### config.mk
export PLATFORM = asap7
export DESIGN_NAME = accumulator_drain_flat
export DESIGN_NICKNAME = d
export VERILOG_FILES = /design/src/rtl/accumulator_drain_if.sv /design/src/rtl/accumulator_drain.sv /design/src/flat_wrapper.sv
export SDC_FILE = /design/constraint.sdc
export NUM_CORES = 1
export LEC_CHECK = 0
export BUFFER_PORTS_ARGS = -buffer_cell BUFx3_ASAP7_75t_R
export CAP_MARGIN = 0
export CORE_ASPECT_RATIO = 0.8
export CORE_MARGIN = 3
export CORE_UTILIZATION = 50
export CORNER = WC
export CTS_CLUSTER_DIAMETER = 20
export DETAILED_ROUTE_END_ITERATION = 10
export HOLD_SLACK_MARGIN = 15.0
export PLACE_DENSITY = 0.74
export SLEW_MARGIN = 20
export SYNTH_ARGS = -nofsm -noshare
export SYNTH_HDL_FRONTEND = slang
export SYNTH_SLANG_ARGS = --single-unit
export TNS_END_PERCENT = 30
### constraint.sdc
# times in ps, capacitances in fF
create_clock -name clk -period 6260 [get_ports clk]
set_clock_uncertainty 10 [all_clocks]
set_input_delay 1252 -clock clk [delete_from_list [all_inputs] [get_ports clk]]
set_output_delay 1252 -clock clk [all_outputs]
set_load 5 [all_outputs]
### src/rtl/accumulator_drain_if.sv
// Valid/ready result stream carried from accumulator_drain to its consumer.
interface accumulator_drain_if #(
  parameter int OUT_WIDTH = 8,
  parameter int IDX_WIDTH = 4
);
  logic                 out_valid;
  logic                 out_ready;
  logic [OUT_WIDTH-1:0] out_data;
  logic [IDX_WIDTH-1:0] out_idx;
  logic                 out_last;
  logic                 out_sat;

  modport master (
    output out_valid, out_data, out_idx, out_last, out_sat,
    input  out_ready
  );

  modport slave (
    input  out_valid, out_data, out_idx, out_last, out_sat,
    output out_ready
  );
endinterface

### src/rtl/accumulator_drain.sv
// Snapshots all accumulator lanes on start, clears the accumulator, then
// streams the snapshot one saturated element per handshake.
module accumulator_drain #(
  parameter int NUM_ELEM  = 16,
  parameter int ACC_WIDTH = 16,
  parameter int OUT_WIDTH = 8,
  parameter int IDX_WIDTH = $clog2(NUM_ELEM)
) (
  input  logic                                clk,
  input  logic                                rst,
  input  logic                                start,
  input  logic [NUM_ELEM-1:0][ACC_WIDTH-1:0]  sum,
  output logic                                acc_clear,
  accumulator_drain_if.master                 stream,
  output logic                                busy,
  output logic                                done
);

  typedef enum logic [1:0] {
    IDLE   = 2'd0,
    STREAM = 2'd1,
    DONE   = 2'd2
  } state_t;

  state_t                              state;
  logic [IDX_WIDTH-1:0]                idx;
  logic [NUM_ELEM-1:0][ACC_WIDTH-1:0]  shadow;

  logic                 can_start;
  logic                 in_stream;
  logic                 is_last;
  logic                 handshake;
  logic [ACC_WIDTH-1:0] cur;
  logic                 cur_sat;

  assign can_start = (state == IDLE) || (state == DONE);
  assign in_stream = (state == STREAM);
  assign is_last   = (idx == IDX_WIDTH'(NUM_ELEM - 1));
  assign handshake = in_stream && stream.out_ready;

  // The accumulator clears on the same edge that loads the shadow bank.
  assign acc_clear = start && can_start && !rst;

  always_ff @(posedge clk or posedge rst) begin
    if (rst) begin
      state  <= IDLE;
      idx    <= '0;
      shadow <= '0;
    end else begin
      case (state)
        IDLE, DONE: begin
          if (start) begin
            shadow <= sum;
            idx    <= '0;
            state  <= STREAM;
          end else begin
            state  <= IDLE;
          end
        end
        STREAM: begin
          if (handshake) begin
            if (is_last) begin
              state <= DONE;
            end else begin
              idx   <= idx + 1'b1;
            end
          end
        end
        default: state <= IDLE;
      endcase
    end
  end

  // Any bit above the output width means the value exceeds all-ones.
  assign cur     = shadow[idx];
  assign cur_sat = |(cur >> OUT_WIDTH);

  assign stream.out_valid = in_stream;
  assign stream.out_data  = !in_stream ? '0 :
                            cur_sat    ? {OUT_WIDTH{1'b1}} : cur[OUT_WIDTH-1:0];
  assign stream.out_idx   = in_stream ? idx : '0;
  assign stream.out_last  = in_stream && is_last;
  assign stream.out_sat   = in_stream && cur_sat;

  assign busy = in_stream;
  assign done = (state == DONE);

endmodule

### src/flat_wrapper.sv
// flat-port wrapper written by rule: the top's interface ports become plain ports
module accumulator_drain_flat 
#(
  parameter int NUM_ELEM  = 16,
  parameter int ACC_WIDTH = 16,
  parameter int OUT_WIDTH = 8,
  parameter int IDX_WIDTH = $clog2(NUM_ELEM)
)
  (clk, rst, start, sum, acc_clear, busy, done, stream_out_valid, stream_out_data, stream_out_idx, stream_out_last, stream_out_sat, stream_out_ready);
  accumulator_drain_if #(.OUT_WIDTH(OUT_WIDTH), .IDX_WIDTH(IDX_WIDTH)) stream_i ();
  input  logic clk;
  input  logic rst;
  input  logic start;
  input  logic [NUM_ELEM-1:0][ACC_WIDTH-1:0] sum;
  output logic acc_clear;
  output logic busy;
  output logic done;
  output wire logic [$bits(stream_i.out_valid)-1:0] stream_out_valid;
  output wire logic [$bits(stream_i.out_data)-1:0] stream_out_data;
  output wire logic [$bits(stream_i.out_idx)-1:0] stream_out_idx;
  output wire logic [$bits(stream_i.out_last)-1:0] stream_out_last;
  output wire logic [$bits(stream_i.out_sat)-1:0] stream_out_sat;
  input wire logic [$bits(stream_i.out_ready)-1:0] stream_out_ready;
  assign stream_out_valid = stream_i.out_valid;
  assign stream_out_data = stream_i.out_data;
  assign stream_out_idx = stream_i.out_idx;
  assign stream_out_last = stream_i.out_last;
  assign stream_out_sat = stream_i.out_sat;
  assign stream_i.out_ready = stream_out_ready;
  accumulator_drain #(.NUM_ELEM(NUM_ELEM), .ACC_WIDTH(ACC_WIDTH), .OUT_WIDTH(OUT_WIDTH), .IDX_WIDTH(IDX_WIDTH)) u_core (.clk(clk), .rst(rst), .start(start), .sum(sum), .acc_clear(acc_clear), .stream(stream_i), .busy(busy), .done(done));
endmodule
==> results.py, run 1 <==
metrics = {
    "run_status": {
        "status": "finished, final reports clean",
    },
    "critical_path": {
        "crit_type": "in2out",
        "arrival_ps": 1480,
        "end_kind": "primary output",
        "worstSetupStartpointType": "primary input",
        "worstPathRequired_ps": 4998,
        "critical_path_peak_fanout": 28,
        "r2r_cells": 6,
    },
    "timing": {
        "rsz0062_at_grt": "no",
        "setup_viol": 0,
        "clock.fmax_mhz": 365,
        "slew_viol_final": 0,
        "max_slew_margin_pct": 27.3,
        "hold_viol_final": 0,
        "finalCritPeriodShare_pct": 43.8,
        "fin_hold_ws_ps": 91.2,
        "worst_slew_pin_slew_ps": 233,
        "min_period_ps": 2742,
        "tns_ps": 0,
    },
    "synthesis": {
        "yosysTopAreaCell": "DFFASRHQNx1",
        "synth_area_um2": 185,
        "synth_cells": 1196,
        "synth.yosys.seq_area_share_pct": 53.8,
        "netlist_top_cells_area": "DFFASRHQNx1 (54%), OA21x2 (14%), NAND2x1 (12%)",
        "syn_area_per_cell_um2": 0.154,
        "ys_warn_count": 1,
        "ys_types": 26,
        "yosys.area.top_type_share_pct": 53.8,
        "ys_ff_latch": 262,
    },
    "routing": {
        "drt_pass1_iterations": 4,
        "vias": 13300,
        "routed-wl-m4_um": 813,
        "post_drt_via_cell_ratio": 7.26,
        "drcViolationCount": 0,
        "wl_m2_um": 1590,
        "wl_per_cell_um": 2.68,
        "drt_wl_total_um": 4900,
        "ant_nets": 0,
        "wl_m3_um": 1930,
        "drt_iter0_markers": 365,
    },
    "global_route": {
        "grt_max_degree": 107,
        "gr-total-overflow": 0,
        "grt_first_pass_wirelength_um": 7090,
        "first_global_vias": 11900,
        "grt.total_usage_pct": 8.87,
    },
    "floorplanning": {
        "ios": 278,
        "rows": 62,
        "core_area_um2": 359,
        "dieArea_um2": 637,
        "initial_core_util_pct": 51.4,
        "die_w_um": 27.5,
        "die_h_um": 23.2,
    },
    "clocking": {
        "clkTransAtPathRegs_ps": 23,
        "cts_inserted_buffers": 16,
        "clock-sinks": 262,
        "cts-htree-levels": 1,
        "ctsHoldBuffers": 0,
        "clock_latency_ps": 123,
        "cts-resized-gates": 0,
        "cts_tree": "built",
        "cts_setup_buffers": 0,
        "cts.path.max_buffers": 3,
        "cts-root-buf": "BUFx8",
    },
    "finish": {
        "post-route-util_pct": 64.1,
        "layout_commonest_cell": "BUFx3",
        "fill_cells": 1894,
        "diodes": 0,
        "regArea_um2": 99.3,
        "multi_input_area_um2": 75.1,
        "nets": 1953,
        "drive_gt1_share_pct": 43.9,
        "syn2layout_area_growth_pct": 24.5,
        "layout_common_cells": "BUFx3 (280), DFFASRHQNx1 (262), TIEHIx1 (262)",
    },
    "min_path": {
        "hold_depth": 2,
        "holdCritPathClass": "reg2reg",
    },
    "flow_run": {
        "drv_cap": 0,
    },
    "placement": {
        "dp.final_hpwl_um": 3630,
        "gp_congestion": 0.560,
        "io_buffers": 277,
    },
    "pwr": {
        "p_leak_nw": 2250,
        "power_density_nw_per_um2": 853,
        "power_mw": 0.196,
        "ir_drop_v": 0.000566,
    },
}
## worst max-delay path: stages
cell and delay [ps]:
BUFx3 23, AND2x2 96, AND2x2 63, BUFx3 38
## cell families (layout without fill, tap and decap cells)
logic type | Yosys count | in the layout | share of synthesized area, %
AOI/OAI and AO/OA | 353 | 353 | 20.3
buffers and inverters | 161 | 407 | 5.54
DFF | 262 | 262 | 53.8
other | 1 | 262 | 0.0237
and+or+nand+nor | 419 | 419 | 20.4
## sequential cells by signal, indices dropped and copies added, names as in the netlist
name           cells
u_core.idx         4
u_core.shadow    256
u_core.state       2
## cell type report
cell class | instances | area share [%]
clock buffers | 24 | 2.64
clock inverters | 4 | 0.254
inverters | 74 | 1.45
multi-input cells | 772 | 32.7
flip-flops and latches | 262 | 43.2
well taps | 124 | 1.57
tie cells | 262 | 4.98
repair buffers | 305 | 13.2
## through the flow
stage | setup WS, ps | cells | cell area, um^2
2_1_floorplan | 2262 | 1457 | 196
3_3_place_gp | 3517 | 1785 | 219
3_5_place_dp | 3518 | 1785 | 219
4_1_cts | 3519 | 1813 | 225
5_1_grt | 3510 | 1827 | 230
6_report | 3518 | 1827 | 230
## synthesized netlist by cell type (all sizes together)
cell type and count:
AO33 8, AOI21 2, TIEHI 1, INV 74, AO21 9, AND4 8, OR5 2, OAI21 1
OA211 73, AND5 24, OR4 2, DFFASRHQN 262, AND2 4, BUF 87, OR3 45, OA21 259
NOR2 3, OR2 65, AOI211 1, AND3 6, NAND2 260
## per-layer routing
metal	part of all wire, %	GRT usage, %	vias up
M1	-	-	4766
M2	32	18.5	7288
M3	39	14.1	970
M4	17	5.96	241
M5	12	6.01	2
M6	0	0	0
M7	0	0	-
## report_power, final
part | total [mW] | switching (mW) | internal (mW)
clock | 0.0298 | 0.0137 | 0.0160
sequential | 0.0814 | 0.0121 | 0.0685
combinational | 0.0851 | 0.0369 | 0.0468
total | 0.196 | 0.0627 | 0.131
## path summary, 6_finish.rpt
kind,endpoint,slack [ps],start
max in group asynchronous,u_core.shadow[117]$_DFFE_PP0P_,4736,rst
setup / recovery,acc_clear,3518,start
min in group asynchronous,u_core.shadow[248]$_DFFE_PP0P_,1134,rst
hold reg to reg,u_core.shadow[249]$_DFFE_PP0P_,91,u_core.shadow[249]$_DFFE_PP0P_
hold / removal,u_core.shadow[249]$_DFFE_PP0P_,91,u_core.shadow[249]$_DFFE_PP0P_
setup reg to reg,u_core.shadow[208]$_DFFE_PP0P_,5561,u_core.state[0]$_DFFE_PP0P_
Power figures use the tool's default switching activity.
==> inputs of run 2 (changes only) <==
--- a/config.mk
+++ b/config.mk
@@ -5,6 +5,7 @@
 export SDC_FILE = /design/constraint.sdc
 export NUM_CORES = 1
 export LEC_CHECK = 0
+export ABC_AREA = 1
 export BUFFER_PORTS_ARGS = -buffer_cell BUFx3_ASAP7_75t_R
 export CAP_MARGIN = 0
 export CORE_ASPECT_RATIO = 0.8
@@ -14,7 +15,7 @@
 export CTS_CLUSTER_DIAMETER = 20
 export DETAILED_ROUTE_END_ITERATION = 10
 export HOLD_SLACK_MARGIN = 15.0
-export PLACE_DENSITY = 0.74
+export PLACE_DENSITY = 0.77
 export SLEW_MARGIN = 20
 export SYNTH_ARGS = -nofsm -noshare
 export SYNTH_HDL_FRONTEND = slang
==> constraint.sdc (replaced) <==
# times in ps, capacitances in fF
create_clock -name clk -period 2340 [get_ports clk]
set_clock_uncertainty 10 [all_clocks]
set_input_delay 468 -clock clk [delete_from_list [all_inputs] [get_ports clk]]
set_output_delay 468 -clock clk [all_outputs]
set_load 5 [all_outputs]
==> results.py, run 2 <==
metrics = {
    "clocking": {
        "cts_inserted_buffers": 16,
        "cts-htree-levels": 1,
        "cts.path.max_buffers": 3,
        "clock-sinks": 262,
        "clkTransAtPathRegs_ps": 23,
        "cts_tree": "built",
        "cts-resized-gates": 0,
        "cts-root-buf": "BUFx8",
        "cts_setup_buffers": 0,
        "ctsHoldBuffers": 0,
        "clock_latency_ps": 117,
    },
    "global_route": {
        "gr-total-overflow": 0,
        "grt_first_pass_wirelength_um": 7200,
        "grt.total_usage_pct": 8.79,
        "first_global_vias": 11700,
        "grt_max_degree": 103,
    },
    "synthesis": {
        "synth_cells": 1218,
        "syn_area_per_cell_um2": 0.155,
        "ys_warn_count": 1,
        "synth_common_cells": "AO21x1 (371), NOR2x1 (281), DFFASRHQNx1 (262)",
        "synth_area_um2": 189,
        "synthMostInstantiatedCell": "AO21x1",
        "netlist_top_cells_area": "DFFASRHQNx1 (53%), AO21x1 (17%), NOR2x1 (13%)",
        "ys_ff_latch": 262,
        "yosys.area.top_type_share_pct": 52.7,
        "synth.yosys.seq_area_share_pct": 52.7,
        "async_flop_share_pct": 100,
        "yosysTopAreaCell": "DFFASRHQNx1",
        "ys_types": 24,
        "ys.flop_type": "DFFASRHQNx1",
    },
    "pwr": {
        "power_density_nw_per_um2": 2520,
        "p_leak_nw": 2060,
        "ir_drop_v": 0.00153,
        "power_mw": 0.580,
    },
    "critical_path": {
        "worstSetupStartpointType": "flip-flop",
        "worstPathRequired_ps": 1862,
        "critical_path_peak_fanout": 50,
        "end_kind": "primary output",
        "crit_type": "reg2out",
        "arrival_ps": 833,
        "worstSetupStartpoint": "u_core.idx[0]$_DFFE_PP0P_",
        "r2r-start": "u_core.state[0]$_DFFE_PP0P_",
    },
    "timing": {
        "rsz0062_at_grt": "no",
        "setup_viol": 0,
        "tns_ps": 0,
        "clock.fmax_mhz": 763,
        "min_period_ps": 1311,
        "worst_slack_ps": 1029,
        "worst_slew_pin_slew_ps": 274,
        "slew_viol_final": 0,
        "max_slew_margin_pct": 14.2,
        "finalCritPeriodShare_pct": 56.0,
        "hold_viol_final": 0,
    },
    "finish": {
        "layout_commonest_cell": "AO21x1",
        "reg_top3": "u_core.shadow: 256 flops, u_core.idx: 4 flops, u_core.state: 2 flops",
        "diodes": 0,
        "largest_reg_flops": 256,
        "drive_gt1_share_pct": 23.3,
        "nets": 1966,
        "fill_cells": 1912,
        "post-route-util_pct": 62.5,
        "syn2layout_area_growth_pct": 22.1,
        "regMostFlops": "u_core.shadow",
        "layout_common_cells": "AO21x1 (371), NOR2x1 (281), BUFx3 (281)",
    },
    "routing": {
        "drt_wl_total_um": 4920,
        "post_drt_via_cell_ratio": 7.15,
        "drt_iter0_markers": 349,
        "ant_nets": 0,
        "wl_per_cell_um": 2.67,
        "vias": 13200,
        "drcViolationCount": 0,
        "drt_pass1_iterations": 4,
    },
    "min_path": {
        "hp-start": "u_core.shadow[255]$_DFFE_PP0P_",
        "holdCritPathClass": "reg2reg",
    },
    "flow_run": {
        "drv_cap": 0,
    },
    "placement": {
        "dp.final_hpwl_um": 3750,
        "place_ws_ps": 1178,
        "gp_congestion": 0.554,
        "io_buffers": 277,
    },
    "floorplanning": {
        "initial_core_util_pct": 51.2,
        "ios": 278,
        "die_h_um": 23.4,
        "rows": 63,
        "core_area_um2": 368,
        "dieArea_um2": 648,
        "die_w_um": 27.7,
    },
    "run_status": {
        "status": "finished, final reports clean",
    },
}
## run 2: cell count changes after synthesis, moves of 16 or more
cell     delta
NAND3x1    +29
AND3x1     +30
OA21x2    -241
NOR2x1    +278
NAND2x1   -249
AND5x1     -24
AND2x2     +27
OA211x2    -73
AOI22x1    +16
INVx1      -57
AO21x1    +362
OR3x1      -45
OR2x2      -65
## run 2: cell type report
| class | count | area [um^2] | share of cell area [%] |
|---|---|---|---|
| clock buffer | 24 | 6.02 | 2.61 |
| multi-input combinational | 841 | 80.0 | 34.7 |
| tap | 126 | 3.67 | 1.59 |
| sequential | 262 | 99.3 | 43.1 |
| clock inverter | 3 | 0.496 | 0.215 |
| inverter | 22 | 1.15 | 0.500 |
| timing repair buffer | 301 | 28.3 | 12.3 |
| tie | 262 | 11.5 | 4.97 |
## run 2: cell families (layout without fill, tap and decap cells)
| family | Yosys count | in the layout | synth area share [%] |
|---|---|---|---|
| AOI/OAI and AO/OA | 438 | 438 | 21.5 |
| and+or+nand+nor | 403 | 403 | 20.9 |
| other | 1 | 262 | 0.0232 |
| DFF | 262 | 262 | 52.7 |
| buffers and inverters | 114 | 350 | 4.91 |
## run 2: power breakdown
group          internal [mW]  switching (mW)
logic                  0.138           0.142
registers              0.179          0.0404
clock network         0.0422          0.0357
total                  0.360           0.219
## run 2: final timing paths
path                                             endpoint  slack (ps)  cells after the start
setup / recovery                       stream_out_data[7]        1029                     11
hold / removal             u_core.shadow[255]$_DFFE_PP0P_          94                      2
setup reg to reg           u_core.shadow[204]$_DFFE_PP0P_        1592                      7
hold reg to reg            u_core.shadow[255]$_DFFE_PP0P_          94                      2
max in group asynchronous  u_core.shadow[139]$_DFFE_PP0P_        1596                      5
min in group asynchronous   u_core.shadow[57]$_DFFE_PP0P_         350                      2
## run 2: per-stage QoR
stage               area, um^2  hold slack [ps]  instances
global placement           222             93.7       1807
detailed placement         222             95.1       1807
floorplan                  200             90.8       1479
finish                     230             94.4       1841
global route               230             97.4       1841
CTS                        228             94.8       1834
## run 2: routing by layer
layer,GRT usage [%],routed length [um],vias to the layer above
M2,19.5,1660,7213
M7,0,0,-
M5,4.80,460,4
M6,0,0,0
M3,14.4,1970,947
M1,-,-,4782
M4,5.30,826,209
## run 2: critical path: stages, from the launching register on
cell	delay, ps
DFFASRHQNx1	133
INVx4	89
BUFx2	131
NAND2x2	27
NOR2x1	23
OAI21x1	19
NOR2x1	24
NOR2x1	22
OAI21x1	18
BUFx2	103
NAND3x2	27
BUFx3	45
==> inputs of run 3 (changes only) <==
==> constraint.sdc (replaced) <==
# times in ps, capacitances in fF
create_clock -name clk -period 1110 [get_ports clk]
set_clock_uncertainty 10 [all_clocks]
set_input_delay 222 -clock clk [delete_from_list [all_inputs] [get_ports clk]]
set_output_delay 222 -clock clk [all_outputs]
set_load 5 [all_outputs]
==> results.py, run 3 (synthesis results as in run 2) <==
metrics = {
    "run_status": {
        "status": "finished, final reports clean",
    },
    "clocking": {
        "ctsHoldBuffers": 0,
        "cts_setup_buffers": 0,
        "clock-sinks": 262,
        "cts.path.max_buffers": 3,
        "cts-root-buf": "BUFx8",
        "clkTransAtPathRegs_ps": 23,
        "cts-resized-gates": 0,
        "cts_tree": "built",
        "cts_inserted_buffers": 16,
        "clock_latency_ps": 121,
        "cts-htree-levels": 1,
    },
    "finish": {
        "final_area_um2": 229,
        "layout_common_cells": "AO21x1 (371), NOR2x1 (281), BUFx3 (280)",
        "diodes": 0,
        "layout_commonest_cell": "AO21x1",
        "nets": 1963,
        "drive_gt1_share_pct": 23.2,
        "largest_reg_flops": 256,
        "syn2layout_area_growth_pct": 21.2,
        "reg_top3": "u_core.shadow: 256 flops, u_core.idx: 4 flops, u_core.state: 2 flops",
        "regMostFlops": "u_core.shadow",
    },
    "critical_path": {
        "rrSetupSlack_ps": 574,
        "worstPathRequired_ps": 878,
        "worstSetupStartpoint": "u_core.idx[0]$_DFFE_PP0P_",
        "worstSetupEndpoint": "stream_out_data[2]",
        "critical_path_peak_fanout": 90,
        "r2r-end": "u_core.shadow[249]$_DFFE_PP0P_",
        "worstSetupStartpointType": "flip-flop",
        "r2r-start": "u_core.state[0]$_DFFE_PP0P_",
        "end_kind": "primary output",
        "crit_type": "reg2out",
        "arrival_ps": 754,
        "r2r_cells": 5,
    },
    "pwr": {
        "comb_power_share_pct": 48.5,
        "swShare_pct": 38.1,
        "ir_drop_v": 0.00333,
        "p_seq_share_pct": 37.9,
        "power_mw": 1.22,
        "power_density_nw_per_um2": 5330,
        "power.switching_mw": 0.464,
        "p_leak_nw": 2000,
        "clkPwrFrac_pct": 13.5,
        "p_int_mw": 0.752,
    },
    "timing": {
        "min_period_ps": 986,
        "rsz0062_at_grt": "no",
        "worst_slack_ps": 124,
        "worst_slew_pin_slew_ps": 249,
        "tns_ps": 0,
        "clock.fmax_mhz": 1010,
        "hold_viol_final": 0,
        "finalCritPeriodShare_pct": 88.9,
        "max_slew_margin_pct": 22.2,
        "setup_viol": 0,
        "slew_viol_final": 0,
    },
    "floorplanning": {
        "initial_core_util_pct": 51.2,
        "dieArea_um2": 648,
        "ios": 278,
        "rows": 63,
        "core_area_um2": 368,
        "die_h_um": 23.4,
        "die_w_um": 27.7,
    },
    "min_path": {
        "hp-start": "u_core.shadow[248]$_DFFE_PP0P_",
        "holdCritPathClass": "reg2reg",
    },
    "routing": {
        "wl_m3_um": 2030,
        "ant_nets": 0,
        "routed-wl-m4_um": 828,
        "drcViolationCount": 0,
        "post_drt_via_cell_ratio": 7.20,
        "wl_m2_um": 1610,
        "drt_wl_total_um": 4970,
        "vias": 13200,
        "wl_per_cell_um": 2.70,
        "drt_pass1_iterations": 4,
        "drt_iter0_markers": 471,
    },
    "flow_run": {
        "drv_cap": 0,
    },
    "global_route": {
        "gr-total-overflow": 0,
        "grt.total_usage_pct": 8.86,
        "grt_max_degree": 91,
        "first_global_vias": 11800,
        "grt_first_pass_wirelength_um": 7220,
    },
    "placement": {
        "io_buffers": 277,
        "place_ws_ps": 257,
        "gp_congestion": 0.569,
        "dp.final_hpwl_um": 3800,
        "place_area_um2": 222,
    },
}
==> run 3: cell type report <==
type,count,area [um^2]
Clock inverter,4,0.408
Timing Repair Buffer,298,26.5
Tie cell,262,11.5
Tap cell,126,3.67
Clock buffer,24,5.96
Multi-Input combinational cell,841,80.0
Sequential cell,262,99.3
Fill cell,1930,140
Inverter,22,1.22
==> run 3: power by group through the flow <==
stage | sequential (mW) | combinational, mW | clock, mW
2_1_floorplan | 0.452 | 0.515 | 0
5_1_grt | 0.469 | 0.619 | 0.173
3_3_place_gp | 0.464 | 0.580 | 0
3_5_place_dp | 0.465 | 0.586 | 0
4_1_cts | 0.462 | 0.589 | 0.166
6_report | 0.462 | 0.591 | 0.165
==> run 3: layer usage <==
layer,track usage (%),part of all wire [%],vias up
M6,0,0,0
M5,5.18,10,6
M2,19.2,32,7224
M1,-,-,4778
M3,14.7,41,1035
M7,0,0,-
M4,5.22,17,204
==> run 3: metrics by stage <==
stage / hold WS (ps) / instances / utilization (%)
2_1_floorplan: 90.8 / 1479 / -
3_3_place_gp: 93.6 / 1809 / 60.2
3_5_place_dp: 94.7 / 1809 / 60.2
4_1_cts: 94.7 / 1837 / 61.9
5_1_grt: 92.9 / 1839 / 62.1
6_report: 94.9 / 1839 / 62.1
==> run 3: how the worst min path moves through the flow <==
stage                                                end  cells after the start
after floorplan           u_core.shadow[127]$_DFFE_PP0P_                      2
after global placement    u_core.shadow[255]$_DFFE_PP0P_                      2
after detailed placement  u_core.shadow[255]$_DFFE_PP0P_                      2
after CTS                 u_core.shadow[255]$_DFFE_PP0P_                      2
after global routing       u_core.shadow[59]$_DFFE_PP0P_                      2
final                     u_core.shadow[248]$_DFFE_PP0P_                      2
==> run 3: critical path, cell delays in order (launching register included) <==
cell	delay [ps]
DFFASRHQNx1	108
BUFx6f	100
AND3x1	69
AOI22x1	19
OAI21x1	29
NOR2x1	24
OAI21x1	91
BUFx2	101
NAND3x2	23
BUFx3	45
